--- src/rtl/sprite_blitter_pkg.sv ---
// Shared definitions for the sprite blitter: screen geometry defaults,
// coordinate/colour widths, FSM state encoding and an on-screen test helper.
package sprite_blitter_pkg;

  localparam int SCREEN_W_DEF = 160;
  localparam int SCREEN_H_DEF = 120;
  localparam int SCR_XW       = 8;
  localparam int SCR_YW       = 7;
  localparam int COLOUR_W     = 3;
  localparam int SUM_W        = 9;

  typedef enum logic [1:0] {
    ST_IDLE  = 2'd0,
    ST_SCAN  = 2'd1,
    ST_FLUSH = 2'd2,
    ST_DONE  = 2'd3
  } state_t;

  // True when a 9-bit screen coordinate pair lies inside the visible area.
  function automatic logic pix_on_screen(input logic [SUM_W-1:0] i_sx,
                                         input logic [SUM_W-1:0] i_sy,
                                         input int i_w, input int i_h);
    return (int'(i_sx) < i_w) && (int'(i_sy) < i_h);
  endfunction

endpackage

--- src/rtl/sprite_blitter_scan_counter.sv ---
// Row-major sprite coordinate counter (x fastest). Held at (0,0) while not
// enabled, so each draw starts from the origin; o_last flags the final pixel.
module sprite_blitter_scan_counter #(
  parameter int WIDTH_X  = 4,
  parameter int WIDTH_Y  = 3,
  parameter int SPRITE_W = 10,
  parameter int SPRITE_H = 6
) (
  input  logic               clk,
  input  logic               resetn,
  input  logic               i_en,
  output logic [WIDTH_X-1:0] o_x,
  output logic [WIDTH_Y-1:0] o_y,
  output logic               o_last
);

  logic [WIDTH_X-1:0] r_x;
  logic [WIDTH_Y-1:0] r_y;
  logic               w_x_end;
  logic               w_y_end;

  assign w_x_end = (r_x == WIDTH_X'(SPRITE_W - 1));
  assign w_y_end = (r_y == WIDTH_Y'(SPRITE_H - 1));
  assign o_last  = w_x_end && w_y_end;
  assign o_x     = r_x;
  assign o_y     = r_y;

  // Advance x each enabled cycle, wrap into the next row, clear when idle.
  always_ff @(posedge clk or negedge resetn) begin
    if (!resetn) begin
      r_x <= '0;
      r_y <= '0;
    end else if (!i_en) begin
      r_x <= '0;
      r_y <= '0;
    end else if (w_x_end) begin
      r_x <= '0;
      r_y <= w_y_end ? '0 : r_y + WIDTH_Y'(1);
    end else begin
      r_x <= r_x + WIDTH_X'(1);
    end
  end

endmodule

--- src/rtl/sprite_blitter.sv ---
// Sprite blitter: scans a sprite out of its RAM, offsets each pixel by the
// latched screen position, clips off-screen pixels and drives the VGA plotter.
// Optional: define SPRITE_BLITTER_TRANSPARENCY_EN to suppress pixels whose
// colour equals TRANSPARENT (slot still consumed, timing unchanged).
module sprite_blitter
  import sprite_blitter_pkg::*;
#(
  parameter int         WIDTH_X     = 4,
  parameter int         WIDTH_Y     = 3,
  parameter int         SPRITE_W    = 10,
  parameter int         SPRITE_H    = 6,
  parameter int         SCREEN_W    = SCREEN_W_DEF,
  parameter int         SCREEN_H    = SCREEN_H_DEF,
  parameter logic [2:0] TRANSPARENT = 3'b000
) (
  input  logic               clk,
  input  logic               resetn,
  input  logic               start,
  input  logic [7:0]         pos_x,
  input  logic [6:0]         pos_y,
  output logic [WIDTH_X-1:0] spr_x,
  output logic [WIDTH_Y-1:0] spr_y,
  input  logic [2:0]         spr_color,
  output logic [7:0]         vga_x,
  output logic [6:0]         vga_y,
  output logic [2:0]         vga_colour,
  output logic               vga_plot,
  output logic               busy,
  output logic               done
);

  state_t               r_state;
  state_t               w_state_next;
  logic                 r_flush_cnt;
  logic                 w_flush_cnt_next;
  logic                 w_accept;
  logic                 w_scan_en;
  logic                 w_last;
  logic [SCR_XW-1:0]    r_pos_x;
  logic [SCR_YW-1:0]    r_pos_y;
  logic                 r_s1_valid;
  logic [WIDTH_X-1:0]   r_s1_x;
  logic [WIDTH_Y-1:0]   r_s1_y;
  logic [SUM_W-1:0]     w_sx;
  logic [SUM_W-1:0]     w_sy;
  logic                 w_opaque;
  logic                 w_hit;
  logic [SCR_XW-1:0]    r_vga_x;
  logic [SCR_YW-1:0]    r_vga_y;
  logic [COLOUR_W-1:0]  r_vga_colour;
  logic                 r_vga_plot;

  assign w_scan_en = (r_state == ST_SCAN);

  sprite_blitter_scan_counter #(
    .WIDTH_X  (WIDTH_X),
    .WIDTH_Y  (WIDTH_Y),
    .SPRITE_W (SPRITE_W),
    .SPRITE_H (SPRITE_H)
  ) u_scan (
    .clk    (clk),
    .resetn (resetn),
    .i_en   (w_scan_en),
    .o_x    (spr_x),
    .o_y    (spr_y),
    .o_last (w_last)
  );

  // State and flush-slot registers.
  always_ff @(posedge clk or negedge resetn) begin
    if (!resetn) begin
      r_state     <= ST_IDLE;
      r_flush_cnt <= 1'b0;
    end else begin
      r_state     <= w_state_next;
      r_flush_cnt <= w_flush_cnt_next;
    end
  end

  // Next-state logic; FLUSH lasts two cycles to drain the two pipeline stages.
  always_comb begin
    w_state_next     = r_state;
    w_flush_cnt_next = 1'b0;
    w_accept         = 1'b0;
    case (r_state)
      ST_IDLE: begin
        if (start) begin
          w_accept     = 1'b1;
          w_state_next = ST_SCAN;
        end
      end
      ST_SCAN: begin
        if (w_last) w_state_next = ST_FLUSH;
      end
      ST_FLUSH: begin
        w_flush_cnt_next = ~r_flush_cnt;
        if (r_flush_cnt) w_state_next = ST_DONE;
      end
      ST_DONE:  w_state_next = ST_IDLE;
      default:  w_state_next = ST_IDLE;
    endcase
  end

  // Capture the screen offset when a draw is accepted.
  always_ff @(posedge clk or negedge resetn) begin
    if (!resetn) begin
      r_pos_x <= '0;
      r_pos_y <= '0;
    end else if (w_accept) begin
      r_pos_x <= pos_x;
      r_pos_y <= pos_y;
    end
  end

  // Stage 1: carry the issued coordinate alongside the one-cycle RAM read.
  always_ff @(posedge clk or negedge resetn) begin
    if (!resetn) begin
      r_s1_valid <= 1'b0;
      r_s1_x     <= '0;
      r_s1_y     <= '0;
    end else begin
      r_s1_valid <= w_scan_en;
      r_s1_x     <= spr_x;
      r_s1_y     <= spr_y;
    end
  end

  assign w_sx = SUM_W'(r_pos_x) + SUM_W'(r_s1_x);
  assign w_sy = SUM_W'(r_pos_y) + SUM_W'(r_s1_y);

`ifdef SPRITE_BLITTER_TRANSPARENCY_EN
  assign w_opaque = (spr_color != TRANSPARENT);
`else
  assign w_opaque = 1'b1;
`endif

  assign w_hit = r_s1_valid && w_opaque && pix_on_screen(w_sx, w_sy, SCREEN_W, SCREEN_H);

  // Stage 2: register visible pixels; clipped slots leave position/colour untouched.
  always_ff @(posedge clk or negedge resetn) begin
    if (!resetn) begin
      r_vga_x      <= '0;
      r_vga_y      <= '0;
      r_vga_colour <= '0;
      r_vga_plot   <= 1'b0;
    end else begin
      r_vga_plot <= w_hit;
      if (w_hit) begin
        r_vga_x      <= w_sx[SCR_XW-1:0];
        r_vga_y      <= w_sy[SCR_YW-1:0];
        r_vga_colour <= spr_color;
      end
    end
  end

  assign vga_x      = r_vga_x;
  assign vga_y      = r_vga_y;
  assign vga_colour = r_vga_colour;
  assign vga_plot   = r_vga_plot;
  assign busy       = (r_state != ST_IDLE);
  assign done       = (r_state == ST_DONE);

endmodule

--- config.mk ---
export PLATFORM = asap7
export DESIGN_NAME = sprite_blitter
export DESIGN_NICKNAME = d
export VERILOG_FILES = /design/src/rtl/sprite_blitter_pkg.sv /design/src/rtl/sprite_blitter_scan_counter.sv /design/src/rtl/sprite_blitter.sv
export SDC_FILE = /design/constraint.sdc
export NUM_CORES = 1
export LEC_CHECK = 0
export ABC_AREA = 1
export BUFFER_PORTS_ARGS = -buffer_cell BUFx2_ASAP7_75t_R
export CAP_MARGIN = 20
export CORE_ASPECT_RATIO = 1.75
export CORE_MARGIN = 2.5
export CORE_UTILIZATION = 57
export CORNER = WC
export CTS_CLUSTER_DIAMETER = 20
export DETAILED_ROUTE_END_ITERATION = 12
export PLACE_DENSITY = 0.81
export SETUP_SLACK_MARGIN = 15.0
export SYNTH_ARGS = -nofsm -noshare
export SYNTH_HDL_FRONTEND = slang
export SYNTH_SLANG_ARGS = --single-unit
--- constraint.sdc ---
# times in ps, capacitances in fF
create_clock -name clk -period 602 [get_ports clk]
set_input_delay 90.3 -clock clk [delete_from_list [all_inputs] [get_ports clk]]
set_output_delay 90.3 -clock clk [all_outputs]
set_load 5 [all_outputs]
Yosys cells after proc, flatten, opt, wreduce, memory -nomap -nowiden:

Cells that the tools add are included.

* add/sub/neg operators: 4
* magnitude comparators: 2
* eq/ne operators: 9
* multiplexer cells: 12
* bitwise operators: 1
* reduce and logical (&&, ||, !) cells: 6

Operators with widths (count)
* $add A8 B4 Y9: 1
* $lt A9 B8 Y1 const B: 1
* $mux W3: 3
* $add A7 B3 Y8: 1
* $lt A8 B7 Y1 const B: 1
* $mux W4: 2
* $ne A2 B2 Y1 const B: 4
* $pmux W2 S4: 1
* $mux W2: 3
* $add A4 B1 Y4 const B: 1
* $eq A2 B2 Y1 const B: 2
* $eq A4 B4 Y1 const B: 1
* $add A3 B1 Y3 const B: 1
* $eq A3 B3 Y1 const B: 1
* $logic_and A1 B1 Y1: 3
* $mux W1: 3
* $reduce_and A3 Y1: 1
* $eq A2 B1 Y1 const B: 1
* $logic_not A2 Y1: 1
* $reduce_bool A2 Y1: 1
* $not A1 Y1: 1

* register bits: 52
* input bits: 21
* output and inout bits: 28
* logic and storage cells: 47

Logic depth before layout (Yosys ltp):

Gate-level depths: netlist of run 1.

* depth in word-level cells: 4
* gate-level depth with buffers: 13
* mapped depth without buffers: 11

By module:

Synthesis of run 1 repeated with hierarchy kept, for this count alone.

* cells, all modules: 296
* area, all modules: 43.594 sq um

By module, submodules not included
* sprite_blitter: times used 1, cells an instance 247, area an instance 37.033 sq um, seq. area each 17.059 sq um
* sprite_blitter_scan_counter: times used 1, cells an instance 49, area an instance 6.561 sq um, seq. area each 2.654 sq um

Worst setup path before layout of run 1:

No wires, ideal clock.

* kind: register to register
* start: register r_pos_x[0]
* end: register r_vga_y[1] (netlist: vga_y[1])
* library setup time: 35.7 ps
* data arrival time: 536.7 ps
* data required time: 566.3 ps
* slack: 29.5 ps
* stages on the path, launching flop included: 13
* path buffers: 1
* period minus slack after synthesis: 572.5 ps
* cells stage by stage: DFFASRHQNx1 -> NOR2x1 -> FAx1 -> INVx1 -> NAND2x1 -> AOI21x1 -> AOI21x1 -> NOR2x1 -> NOR2x1 -> OAI21x1 -> BUFx6f -> NAND2x1 -> NAND2x2

* cells in the longest elaborated chain, start to end: 4

RTL lines
* start: declaration: line sprite_blitter.sv:39 `logic [SCR_XW-1:0] r_pos_x;`
* start signal: assignment: line sprite_blitter.sv:110 `r_pos_x <= pos_x;`
* $add A8 B4 Y9: line sprite_blitter.sv:128 `assign w_sx = SUM_W'(r_pos_x) + SUM_W'(r_s1_x);`
* $lt A9 B8 Y1: line sprite_blitter_pkg.sv:23 `return (int'(i_sx) < i_w) && (int'(i_sy) < i_h);`
* $logic_and A1 B1 Y1: line sprite_blitter_pkg.sv:23
* $logic_and A1 B1 Y1: line sprite_blitter.sv:137 `assign w_hit = r_s1_valid && w_opaque && pix_on_screen(w_sx, w_sy, SCREEN_W, SCREEN_H);`
* end signal: assignment: line sprite_blitter.sv:150 `r_vga_y <= w_sy[SCR_YW-1:0];`
* end: declaration: line sprite_blitter.sv:49 `logic [SCR_YW-1:0] r_vga_y;`

No other way between the ends.
A chain may end at the register's enable or synchronous reset.

Worst setup path in the final report of run 1:

* start: register r_s1_x[0]
* end: register r_vga_y[1] (netlist: vga_y[1])

* cells in the longest elaborated chain, start to end: 4

RTL lines
* start: declaration: line sprite_blitter.sv:42 `logic [WIDTH_X-1:0] r_s1_x;`
* start signal: assignment: line sprite_blitter.sv:123 `r_s1_x <= spr_x;`
* $add A8 B4 Y9: line sprite_blitter.sv:128
* $lt A9 B8 Y1: line sprite_blitter_pkg.sv:23
* $logic_and A1 B1 Y1: line sprite_blitter_pkg.sv:23
* $logic_and A1 B1 Y1: line sprite_blitter.sv:137

No other way between the ends.

==> out/summary.md, run 1 <==
### Layout
* **Antenna Cells** 0
* **commonest non-fill, non-tap cells in the layout** NAND2x1_ASAP7_75t_R (59), DFFASRHQNx1_ASAP7_75t_R (52), TIEHIx1_ASAP7_75t_R (52)
* **Synth-to-Final Area Change** 20.5%
* **share of cells above drive strength 1** 23.7%
* **leading cell type in the layout, fill and taps excluded** NAND2x1_ASAP7_75t_R
* **final layout net count** 410

### Routing
* **starting DRC count in detailed routing** 34
* **wire length per cell** 1.39 µm
* **routed via count** 2469
* **average via count per standard cell** 5.28
* **Total Wirelength** 651 µm
* **ANT nets after route** 0
* **number of iterations in the first detailed-routing pass** 4
* **DRC violations left** 0

### Place
* **HPWL after DPL** 547 µm
* **global placement routability congestion** 0.562
* **Port Buf Inserts** 48

### STA
* **relative slew slack** 27.2%
* **share of the cycle needed by the critical path after routing** 93.2%
* **smallest hold slack** 28.6 ps
* **total negative slack for setup checks** 0 ps
* **count of final setup violators** 0
* **Highest Clock Rate** 1.78 GHz
* **RSZ-0062 raised after global routing** false
* **min Tclk post-route** 561 ps
* **count of final hold-check violations** 0
* **pins over their slew limit** 0
* **transition time at the pin with the least slew margin** 233 ps
* **Setup Skew** 5.79 ps

### Yosys
* **dominant cell type by area after synthesis** DFFASRHQNx1_ASAP7_75t_R
* **share of the synthesized area in the top cell type** 47.7%
* **most area-consuming cells after synthesis** DFFASRHQNx1_ASAP7_75t_R (48%), NAND2x1_ASAP7_75t_R (12%), NOR2x1_ASAP7_75t_R (5.9%)
* **average footprint of a synthesized cell** 0.146 µm²
* **synth warn** 1
* **share of the yosys chip area belonging to registers** 47.7%
* **number of distinct library cells after synthesis** 27
* **Mapped Area** 41.3 µm²
* **synthesized instance count** 284
* **register bit count reported by yosys** 52

### Worst setup path
* **capture point of the worst path** vga_y[1]
* **critical setup path kind** reg -> reg
* **Setup crit start kind** flip-flop
* **minimum setup slack among reg-to-reg paths** 41 ps
* **origin of the critical flop-to-flop path** r_s1_x[0]
* **Arrival @ worst endpoint** 618 ps
* **required time worst endpoint** 659 ps
* **kind of end point of the critical path** flip-flop
* **capture instance of the worst register-to-register path** vga_y[1]
* **launch point of the critical path** r_s1_x[0]
* **CP max FO** 19
* **Worst Reg2Reg Path Length in Cells** 12

### Power and ir drop
* **power per unit of standard cell area** 8580 mW/mm²
* **static leakage** 403 nW
* **relative contribution of combinational cells to total power** 55.6%
* **portion of total power attributed to the clock network** 9.2%
* **switching power** 0.000194 W
* **switching share of power** 45.5%
* **maximum ir drop on the vdd rail** 2.53 mV
* **part of the power in registers** 35.1%
* **Pint** 0.000233 W

### Floorplan
* **top-level port count** 49
* **Die Footprint** 186 µm²
* **Core Region** 68.8 µm²
* **die width** 11.4 µm
* **starting density of the core** 60.1%
* **Chip Height** 16.3 µm
* **total number of placement rows** 40

### Global routing
* **first-pass GRT wire length** 1.09 mm
* **number of global-route vias before repair** 2427
* **total congestion overflow after global routing** 0
* **Overall Global Routing Usage** 4.42%
* **pin count of the biggest net entering global routing** 36

### CTS
* **clk sink count** 52
* **Clk Tree Root Cell** BUFx4_ASAP7_75t_R
* **clock slew seen by the registers of the worst setup and hold paths** 43 ps
* **clock tree buffer depth** 2
* **CTS Hold Bufs** 0
* **insertion delay of the later-clocked pin in the worst-skew pair** 85 ps
* **number of clock buffers inserted by TritonCTS** 5
* **clock tree from TritonCTS** done
* **H-tree Lvls** 2

### Job
* **maxcap violations** 0

### Status
* **run status** completed

### Min path
* **worst min path class** in -> reg

==> logic make-up after synthesis <==
family                     count (synthesis)  share of synthesized area [%]
AOI/OAI and AO/OA                         42                           10.7
adders and majority gates                  2                          0.988
buffers and inverters                     54                           6.98
and+or+nand+nor                          118                           27.7
xor gates and xnor gates                  15                           5.86
DFF                                       52                           47.7
other                                      1                          0.106
==> flip-flops by register name (all words and copies together), names as in the netlist, 2 cells and up <==
register    flops
r_pos_x         8
r_pos_y         7
r_s1_x          4
r_s1_y          3
r_state         2
u_scan.o_x      4
u_scan.o_y      3
vga_colour      3
vga_x           8
vga_y           7
==> layout make-up <==
class | instances | area (µm²)
Sequential cell | 52 | 19.7
Fill cell | 367 | 19.0
Multi-Input combinational cell | 177 | 18.7
Timing Repair Buffer | 54 | 4.05
Tap cell | 80 | 2.33
Tie cell | 52 | 2.27
Inverter | 45 | 1.97
Clock buffer | 6 | 0.583
Clock inverter | 2 | 0.190
==> Yosys cell counts (all sizes together) <==
library cell,number
AND2,2
AND3,9
AO21,19
AO22,1
AOI21,7
AOI22,1
BUF,9
DFFASRHQN,52
FA,2
INV,45
NAND2,69
NAND3,6
NOR2,28
NOR3,1
OA21,3
OAI21,8
OAI22,3
OR2,1
OR3,1
OR4,1
TIEHI,1
XNOR2,1
XOR2,14
==> repair_timing <==
item | CTS | global route
setup endpoints to repair | 10 | 17
resized for setup | 1 | 2
setup buffers | 0 | 2
==> critical path: stages, from the launching register on <==
cell and delay, ps:
DFFASRHQNx1_ASAP7_75t_R 110, NOR2x1_ASAP7_75t_R 39, FAx1_ASAP7_75t_R 44, INVx1_ASAP7_75t_R 43, NAND2x1_ASAP7_75t_R 22, AOI21x1_ASAP7_75t_R 49
NAND2x1_ASAP7_75t_R 41, OAI21x1_ASAP7_75t_R 26, NAND2x1_ASAP7_75t_R 27, AOI21x1_ASAP7_75t_R 20, BUFx5_ASAP7_75t_R 57, NAND2x1_ASAP7_75t_R 30
NAND2x2_ASAP7_75t_R 22
==> metrics by stage <==
| step | instance area (µm²) | power (W) | utilization (%) | std cells | setup slack, ps |
|---|---|---|---|---|---|
| after floorplan | 43.6 | 0.000358 | - | 335 | 29.5 |
| after global placement | 48.8 | 0.000387 | 71.0 | 458 | 25.5 |
| after detailed placement | 48.8 | 0.000390 | 71.0 | 458 | 15.7 |
| after CTS | 49.6 | 0.000429 | 72.1 | 466 | 18.0 |
| after global routing | 49.8 | 0.000447 | 72.4 | 468 | 15.0 |
| final | 49.8 | 0.000427 | 72.4 | 468 | 41.1 |
==> worst min-delay path by stage <==
| stage | endpoint | start | slack (ps) | depth (start not counted) |
|---|---|---|---|---|
| finish | r_pos_y[1] | pos_y[1] | 29 | 2 |
| global route | r_pos_y[1] | pos_y[1] | 22 | 2 |
| CTS | r_pos_x[4] | pos_x[4] | 27 | 2 |
| detailed placement | r_s1_y[2] | u_scan.o_y[2] | 80 | 1 |
| global placement | r_s1_y[2] | u_scan.o_y[2] | 80 | 1 |
| floorplan | r_flush_cnt | resetn | 62 | 0 |
==> power groups by stage <==
| stage | clock network (W) | registers [W] | logic (W) |
|---|---|---|---|
| floorplan | 0 | 0.000147 | 0.000211 |
| global placement | 0 | 0.000153 | 0.000235 |
| detailed placement | 0 | 0.000153 | 0.000237 |
| CTS | 0.0000402 | 0.000151 | 0.000238 |
| global route | 0.0000425 | 0.000153 | 0.000252 |
| finish | 0.0000395 | 0.000150 | 0.000238 |
==> layer usage <==
| metal | vias up | GRT usage (%) | routed length, µm |
|---|---|---|---|
| M3 | 109 | 9.45 | 333 |
| M7 | - | 0 | 0 |
| M5 | 0 | 1.97 | 37 |
| M4 | 26 | 3.20 | 85 |
| M6 | 0 | 0 | 0 |
| M2 | 1323 | 7.05 | 194 |
| M1 | 1011 | - | - |
Power figures use the tool's default switching activity.
==> inputs of run 2 (changes only) <==
--- a/config.mk
+++ b/config.mk
@@ -12,6 +12,7 @@
 export CORE_MARGIN = 2.5
 export CORE_UTILIZATION = 57
 export CORNER = WC
+export CTS_BUF_LIST = BUFx4_ASAP7_75t_R BUFx8_ASAP7_75t_R BUFx16f_ASAP7_75t_R
 export CTS_CLUSTER_DIAMETER = 20
 export DETAILED_ROUTE_END_ITERATION = 12
 export PLACE_DENSITY = 0.81
==> out/summary.md, run 2 (synthesized netlist as in run 1, its figures left out) <==
### Floorplan
* **total number of placement rows** 40, unchanged
* **Chip Height** 16.3 µm, unchanged
* **top-level port count** 49, unchanged
* **Core Region** 68.8 µm², unchanged
* **starting density of the core** 60.1%, unchanged
* **die width** 11.4 µm, unchanged
* **Die Footprint** 186 µm², unchanged

### Routing
* **starting DRC count in detailed routing** 44, +29%
* **number of iterations in the first detailed-routing pass** 4, unchanged
* **wire length per cell** 1.39 µm, +0.15%
* **average via count per standard cell** 5.29, +0.36%
* **routed via count** 2478, +0.36%
* **routed wl M3** 335 µm, +0.60%
* **Total Wirelength** 652 µm, +0.15%
* **ANT nets after route** 0, unchanged
* **DRC violations left** 0, unchanged
* **post-route M2 wirelength** 197 µm, +1.5%
* **M4 routed WL** 82 µm, -3.5%

### Min path
* **endpoint with the worst hold slack** r_pos_y[1]
* **worst hold start** pos_y[1]
* **cell depth of the worst min-delay path** 2, unchanged
* **worst min path class** in -> reg

### Layout
* **non-filler cells, final** 468, unchanged
* **filler cell count** 368, +0.27%
* **leading cell type in the layout, fill and taps excluded** NAND2x1_ASAP7_75t_R
* **commonest non-fill, non-tap cells in the layout** NAND2x1_ASAP7_75t_R (59), DFFASRHQNx1_ASAP7_75t_R (52), TIEHIx1_ASAP7_75t_R (52)
* **sequential cell area** 19.7 µm², unchanged
* **multi-input combinational cell area** 18.7 µm², unchanged
* **share of cells above drive strength 1** 23.7%, unchanged
* **final layout net count** 410, unchanged
* **Antenna Cells** 0, unchanged
* **Synth-to-Final Area Change** 20.6%, about the same

### STA
* **Highest Clock Rate** 1.78 GHz, about the same
* **Setup Skew** 6.78 ps, +0.985 ps
* **RSZ-0062 raised after global routing** false
* **relative slew slack** 27.2%, about the same
* **count of final setup violators** 0, unchanged
* **share of the cycle needed by the critical path after routing** 93.2%, about the same
* **count of final hold-check violations** 0, unchanged
* **min Tclk post-route** 561 ps, +0.0719 ps
* **pins over their slew limit** 0, unchanged
* **total negative slack for setup checks** 0 ps, unchanged
* **transition time at the pin with the least slew margin** 233 ps, +0.0823 ps

### Global routing
* **total congestion overflow after global routing** 0, unchanged
* **Overall Global Routing Usage** 4.42%, about the same
* **first-pass GRT wire length** 1.09 mm, unchanged
* **number of global-route vias before repair** 2431, +0.16%
* **pin count of the biggest net entering global routing** 36, unchanged

### CTS
* **Clk Tree Root Cell** BUFx4_ASAP7_75t_R
* **clock slew seen by the registers of the worst setup and hold paths** 45 ps, +2 ps
* **clock tree from TritonCTS** done
* **clock tree buffer depth** 2, unchanged
* **H-tree Lvls** 2, unchanged
* **clk sink count** 52, unchanged
* **number of clock buffers inserted by TritonCTS** 5, unchanged
* **insertion delay of the later-clocked pin in the worst-skew pair** 86 ps, about the same

### Place
* **DP Cell Count** 458, unchanged
* **HPWL after DPL** 547 µm, unchanged
* **Port Buf Inserts** 48, unchanged
* **global placement routability congestion** 0.562, unchanged

### Worst setup path
* **Setup crit start kind** flip-flop
* **slowest cell delay on critical path** 110 ps, about the same
* **CP max FO** 19, unchanged
* **required time worst endpoint** 659 ps, about the same
* **crit path cell chain** NOR2x1 > FAx1 > INVx1 > NAND2x1 > AOI21x1 > NAND2x1 > OAI21x1 > NAND2x1 > AOI21x1 > BUFx5 > NAND2x1 > NAND2x2
* **minimum setup slack among reg-to-reg paths** 41 ps, about the same
* **critical setup path kind** reg -> reg
* **kind of end point of the critical path** flip-flop
* **capture instance of the worst register-to-register path** vga_y[1]
* **origin of the critical flop-to-flop path** r_s1_x[0]
* **Critical-path top delay cell** DFFASRHQNx1_ASAP7_75t_R
* **most frequent cell on the critical path** NAND2x1_ASAP7_75t_R
* **Arrival @ worst endpoint** 618 ps, about the same
* **Worst Reg2Reg Path Length in Cells** 12, unchanged

### Power and ir drop
* **power per unit of standard cell area** 8600 mW/mm², +0.25%
* **maximum ir drop on the vdd rail** 2.51 mV, -0.74%
* **static leakage** 404 nW, +0.18%

### Job
* **maxcap violations** 0, unchanged

### Status
* **run status** completed

-- run 2: metal layers --
layer / GRT usage (%) / vias to the layer above / part of all wire (%)
M4: 3.14 / 24 / 13
M5: 1.97 / 0 / 5.7
M2: 7.08 / 1334 / 30
M3: 9.45 / 109 / 51
M1: - / 1011 / -
M6: 0 / 0 / 0
M7: 0 / - / 0
-- run 2: stage by stage --
step | setup slack, ps | utilization [%] | hold WS, ps | total power, W | area [µm²]
final | 41.0 | 72.4 | 27.1 | 0.000429 | 49.8
after global routing | 15.0 | 72.4 | 21.6 | 0.000448 | 49.8
after CTS | 18.0 | 72.2 | 26.6 | 0.000430 | 49.7
after detailed placement | 15.7 | 71.0 | 80.3 | 0.000390 | 48.8
after global placement | 25.5 | 71.0 | 80.3 | 0.000387 | 48.8
after floorplan | 29.5 | - | 62.1 | 0.000358 | 43.6
-- run 2: worst max path at each step --
stage / from / to / slack (ps) / depth (start not counted)
floorplan: r_pos_x[0] / vga_y[1] / 30 / 12
global placement: r_pos_x[0] / vga_y[2] / 25 / 12
detailed placement: r_pos_x[0] / vga_y[1] / 16 / 12
CTS: r_pos_x[0] / vga_y[1] / 18 / 12
global route: r_s1_x[0] / vga_colour[0] / 15 / 12
finish: r_s1_x[0] / vga_y[1] / 41 / 12
-- run 2: report_power, final --
part	internal, W	switching, W
combinational	0.0000970	0.000140
sequential	0.000121	0.0000292
clock	0.0000157	0.0000250
-- run 2: final cells by class --
| type | instances | area share (%) |
|---|---|---|
| sequential | 52 | 39.6 |
| tie | 52 | 4.56 |
| clock inverter | 2 | 0.380 |
| clock buffer | 6 | 1.23 |
| inverter | 45 | 3.95 |
| multi-input combinational | 177 | 37.5 |
| tap | 80 | 4.68 |
| timing repair buffer | 54 | 8.13 |
-- run 2: critical path: cells and delay by family (launching register included) --
family / cells / cell delay (ps)
buffers and inverters: 2 / 100
flip-flops: 1 / 110
AND/OR/NAND/NOR: 6 / 181
AO/OA/AOI/OAI: 3 / 95
adder cells (fa/ha/maj): 1 / 44
-- run 2: what timing repair did --
item                       in CTS  in global routing
gates resized for setup         1                  2
setup endpoints to repair      10                 17
setup buffers                   0                  2
hold buffers                    0                  0
==> inputs of run 3 (changes only) <==
--- a/config.mk
+++ b/config.mk
@@ -5,7 +5,6 @@
 export SDC_FILE = /design/constraint.sdc
 export NUM_CORES = 1
 export LEC_CHECK = 0
-export ABC_AREA = 1
 export BUFFER_PORTS_ARGS = -buffer_cell BUFx2_ASAP7_75t_R
 export CAP_MARGIN = 20
 export CORE_ASPECT_RATIO = 1.75
@@ -15,8 +14,9 @@
 export CTS_BUF_LIST = BUFx4_ASAP7_75t_R BUFx8_ASAP7_75t_R BUFx16f_ASAP7_75t_R
 export CTS_CLUSTER_DIAMETER = 20
 export DETAILED_ROUTE_END_ITERATION = 12
-export PLACE_DENSITY = 0.81
+export PLACE_DENSITY = 0.82
 export SETUP_SLACK_MARGIN = 15.0
+export SLEW_MARGIN = 10
 export SYNTH_ARGS = -nofsm -noshare
 export SYNTH_HDL_FRONTEND = slang
 export SYNTH_SLANG_ARGS = --single-unit
==> out/summary.md, run 3 <==
### Status
* **run status** completed

### Global routing
* **fraction of M4 tracks used by global routing** 3.30%, +0.16 points
* **pin count of the biggest net entering global routing** 41, +14%
* **GR Layer Usage M3** 9.86%, +0.41 points
* **number of global-route vias before repair** 2252, -7.4%
* **first-pass GRT wire length** 1.06 mm, -2.7%
* **global routing usage on M2** 7.84%, +0.76 points
* **gr busiest metal** M3
* **total congestion overflow after global routing** 0, unchanged
* **Overall Global Routing Usage** 4.73%, +0.31 points

### STA
* **min Tclk post-route** 545 ps, -16.3 ps
* **count of final setup violators** 0, unchanged
* **relative slew slack** 47.0%, +20 points
* **Highest Clock Rate** 1.84 GHz, +3.0%
* **transition time at the pin with the least slew margin** 170 ps, -63.3 ps
* **worst setup margin** 57.3 ps, +16.3 ps
* **total negative slack for setup checks** 0 ps, unchanged
* **pins over their slew limit** 0, unchanged
* **share of the cycle needed by the critical path after routing** 90.5%, -2.7 points
* **RSZ-0062 raised after global routing** false
* **smallest hold slack** 24.1 ps, -3.03 ps
* **Setup Skew** 5.63 ps, -1.15 ps
* **count of final hold-check violations** 0, unchanged

### CTS
* **post-cts gate resize count** 0, -1
* **clock slew seen by the registers of the worst setup and hold paths** 40 ps, -5 ps
* **number of clock buffers inserted by TritonCTS** 5, unchanged
* **Clk Tree Root Cell** BUFx4_ASAP7_75t_R
* **clk sink count** 52, unchanged
* **H-tree Lvls** 2, unchanged
* **insertion delay of the later-clocked pin in the worst-skew pair** 84 ps, -2 ps
* **CTS Hold Bufs** 0, unchanged
* **clock tree buffer depth** 2, unchanged
* **clock tree from TritonCTS** done
* **Post-CTS Repair Setup Buffers** 0, unchanged

### Yosys
* **library cell with the highest instance count after synthesis** DFFASRHQNx1_ASAP7_75t_R
* **synthesized instance count** 248, -13%
* **register bit count reported by yosys** 52, unchanged
* **leading cell types by count after synthesis** DFFASRHQNx1_ASAP7_75t_R (52), INVx1_ASAP7_75t_R (38), AO21x1_ASAP7_75t_R (34)
* **main flop type after synthesis** DFFASRHQNx1_ASAP7_75t_R
* **most area-consuming cells after synthesis** DFFASRHQNx1_ASAP7_75t_R (52%), AO21x1_ASAP7_75t_R (7.9%), AND3x1_ASAP7_75t_R (5.1%)
* **Mapped Area** 37.9 µm², -8.4%
* **number of distinct library cells after synthesis** 33, +22%
* **dominant cell type by area after synthesis** DFFASRHQNx1_ASAP7_75t_R
* **share of the synthesized area in the top cell type** 52.1%, +4.4 points
* **synth warn** 1, unchanged
* **average footprint of a synthesized cell** 0.153 µm², +4.9%
* **share of the yosys chip area belonging to registers** 52.1%, +4.4 points
* **proportion of register bits with asynchronous set or reset after synthesis** 100%, unchanged

### Worst setup path
* **most frequent cell on the critical path** AO21x2_ASAP7_75t_R
* **Arrival @ worst endpoint** 601 ps, -18 ps
* **required time worst endpoint** 658 ps, about the same
* **Worst Path Buf+Inv** 1, -1
* **minimum setup slack among reg-to-reg paths** 57 ps, +16 ps
* **Critical-path top delay cell** DFFASRHQNx1_ASAP7_75t_R
* **capture instance of the worst register-to-register path** vga_y[1]
* **origin of the critical flop-to-flop path** r_pos_x[0]
* **Worst Reg2Reg Path Length in Cells** 8, -4
* **critical setup path kind** reg -> reg
* **slowest cell delay on critical path** 111 ps, +2 ps
* **Setup crit start kind** flip-flop
* **CP max FO** 13, -6
* **kind of end point of the critical path** flip-flop
* **kind of cell adding the most delay to the critical path** compound AO/OA/AOI/OAI gates
* **crit path cell chain** NOR2x1 > FAx1 > OA22x2 > AO221x2 > AO21x2 > BUFx2 > AND3x1 > AO21x2

### Layout
* **commonest non-fill, non-tap cells in the layout** BUFx2_ASAP7_75t_R (52), DFFASRHQNx1_ASAP7_75t_R (52), TIEHIx1_ASAP7_75t_R (52)
* **final layout net count** 372, -9.3%
* **Synth-to-Final Area Change** 21.8%
* **Antenna Cells** 0, unchanged
* **filler cell count** 364, -1.1%
* **share of cells above drive strength 1** 32.6%, +8.9 points
* **share of the core filled with cells** 71.8%, -0.64 points

### Power and ir drop
* **switching share of power** 28.4%, -17 points
* **maximum ir drop on the vdd rail** 1.04 mV, -59%
* **power per unit of standard cell area** 2410 mW/mm², -72%
* **static leakage** 510 nW, +26%
* **part of the power in registers** 54.2%, +19 points
* **Pint** 0.0000789 W, -66%
* **switching power** 0.0000315 W, -84%
* **portion of total power attributed to the clock network** 34.7%, +25 points
* **relative contribution of combinational cells to total power** 11.1%, -44 points

### Routing
* **Total Wirelength** 660 µm, +1.2%
* **post-route M2 wirelength** 196 µm, -0.51%
* **average via count per standard cell** 5.60, +5.7%
* **number of iterations in the first detailed-routing pass** 4, unchanged
* **routed wl M3** 342 µm, +2.1%
* **routed via count** 2395, -3.3%
* **M4 routed WL** 87 µm, +6.1%
* **starting DRC count in detailed routing** 91, +110%
* **wire length per cell** 1.54 µm, +11%
* **DRC violations left** 0, unchanged
* **ANT nets after route** 0, unchanged

### Floorplan
* **Core Region** 64.3 µm², -6.6%
* **Die Footprint** 176 µm², -5.4%
* **Chip Height** 15.8 µm, -3.0%
* **starting density of the core** 58.9%, -1.2 points
* **total number of placement rows** 39, -2.5%
* **die width** 11.2 µm, -2.4%
* **top-level port count** 49, unchanged

### Place
* **setup slack after placement** 65.1 ps, +49.4 ps
* **Port Buf Inserts** 48, unchanged
* **global placement routability congestion** 0.549, -2.3%
* **HPWL after DPL** 536 µm, -2.0%

### Min path
* **worst min path class** in -> async

### Job
* **maxcap violations** 0, unchanged

run 3: worst reg2reg max path, stage delays in order, from the launching register on:
cell and delay, ps:
DFFASRHQNx1_ASAP7_75t_R 111, NOR2x1_ASAP7_75t_R 39, FAx1_ASAP7_75t_R 72, OA22x2_ASAP7_75t_R 59, AO221x2_ASAP7_75t_R 55, AO21x2_ASAP7_75t_R 50
BUFx2_ASAP7_75t_R 59, AND3x1_ASAP7_75t_R 47, AO21x2_ASAP7_75t_R 26
run 3: layout make-up:
type,count,area [µm²],area share [%]
Sequential cell,52,19.7,42.7
Tie cell,52,2.27,4.93
Inverter,38,1.66,3.60
Clock buffer,6,0.612,1.33
Tap cell,78,2.27,4.93
Clock inverter,2,0.131,0.285
Multi-Input combinational cell,146,15.3,33.1
Timing Repair Buffer,54,4.17,9.04
run 3: per-stage QoR:
step	instance area [µm²]	total power (W)	instances
final	46.1	0.000111	428
after CTS	45.7	0.000111	425
after floorplan	40.1	0.0000688	299
after global routing	46.1	0.000115	428
after global placement	44.9	0.0000736	417
after detailed placement	44.9	0.0000737	417
run 3: layer usage:
layer | part of all wire [%] | vias to the layer above
M3 | 52 | 113
M4 | 13 | 29
M5 | 5.0 | 0
M7 | 0 | -
M1 | - | 948
M2 | 30 | 1305
M6 | 0 | 0
run 3: kinds of logic after synthesis:
kind of cell / after synthesis / synth area share, %
flops: 52 / 52.1
other cells: 1 / 0.116
fa+ha+maj: 7 / 2.81
compound gates: 59 / 16.1
xor+xnor: 14 / 5.93
simple gates: 66 / 15.6
buf+inv: 49 / 7.43
run 3: worst max-delay path by stage:
stage               startpoint  endpoint  slack [ps]  cells past startpoint
floorplan           r_pos_x[0]  vga_y[3]          95                      8
global placement    r_pos_x[0]  vga_y[2]          78                      8
detailed placement  r_pos_x[0]  vga_y[4]          65                      8
CTS                 r_pos_x[0]  vga_y[4]          58                      8
global route        r_pos_x[0]  vga_y[4]          40                      8
finish              r_pos_x[0]  vga_y[1]          57                      8
run 3: power groups by stage:
stage	Sequential, W	Combinational (W)	Clock [W]
2_1_floorplan	0.0000619	0.00000687	0
3_3_place_gp	0.0000620	0.0000116	0
3_5_place_dp	0.0000620	0.0000117	0
4_1_cts	0.0000602	0.0000117	0.0000393
5_1_grt	0.0000601	0.0000132	0.0000418
6_report	0.0000601	0.0000123	0.0000385
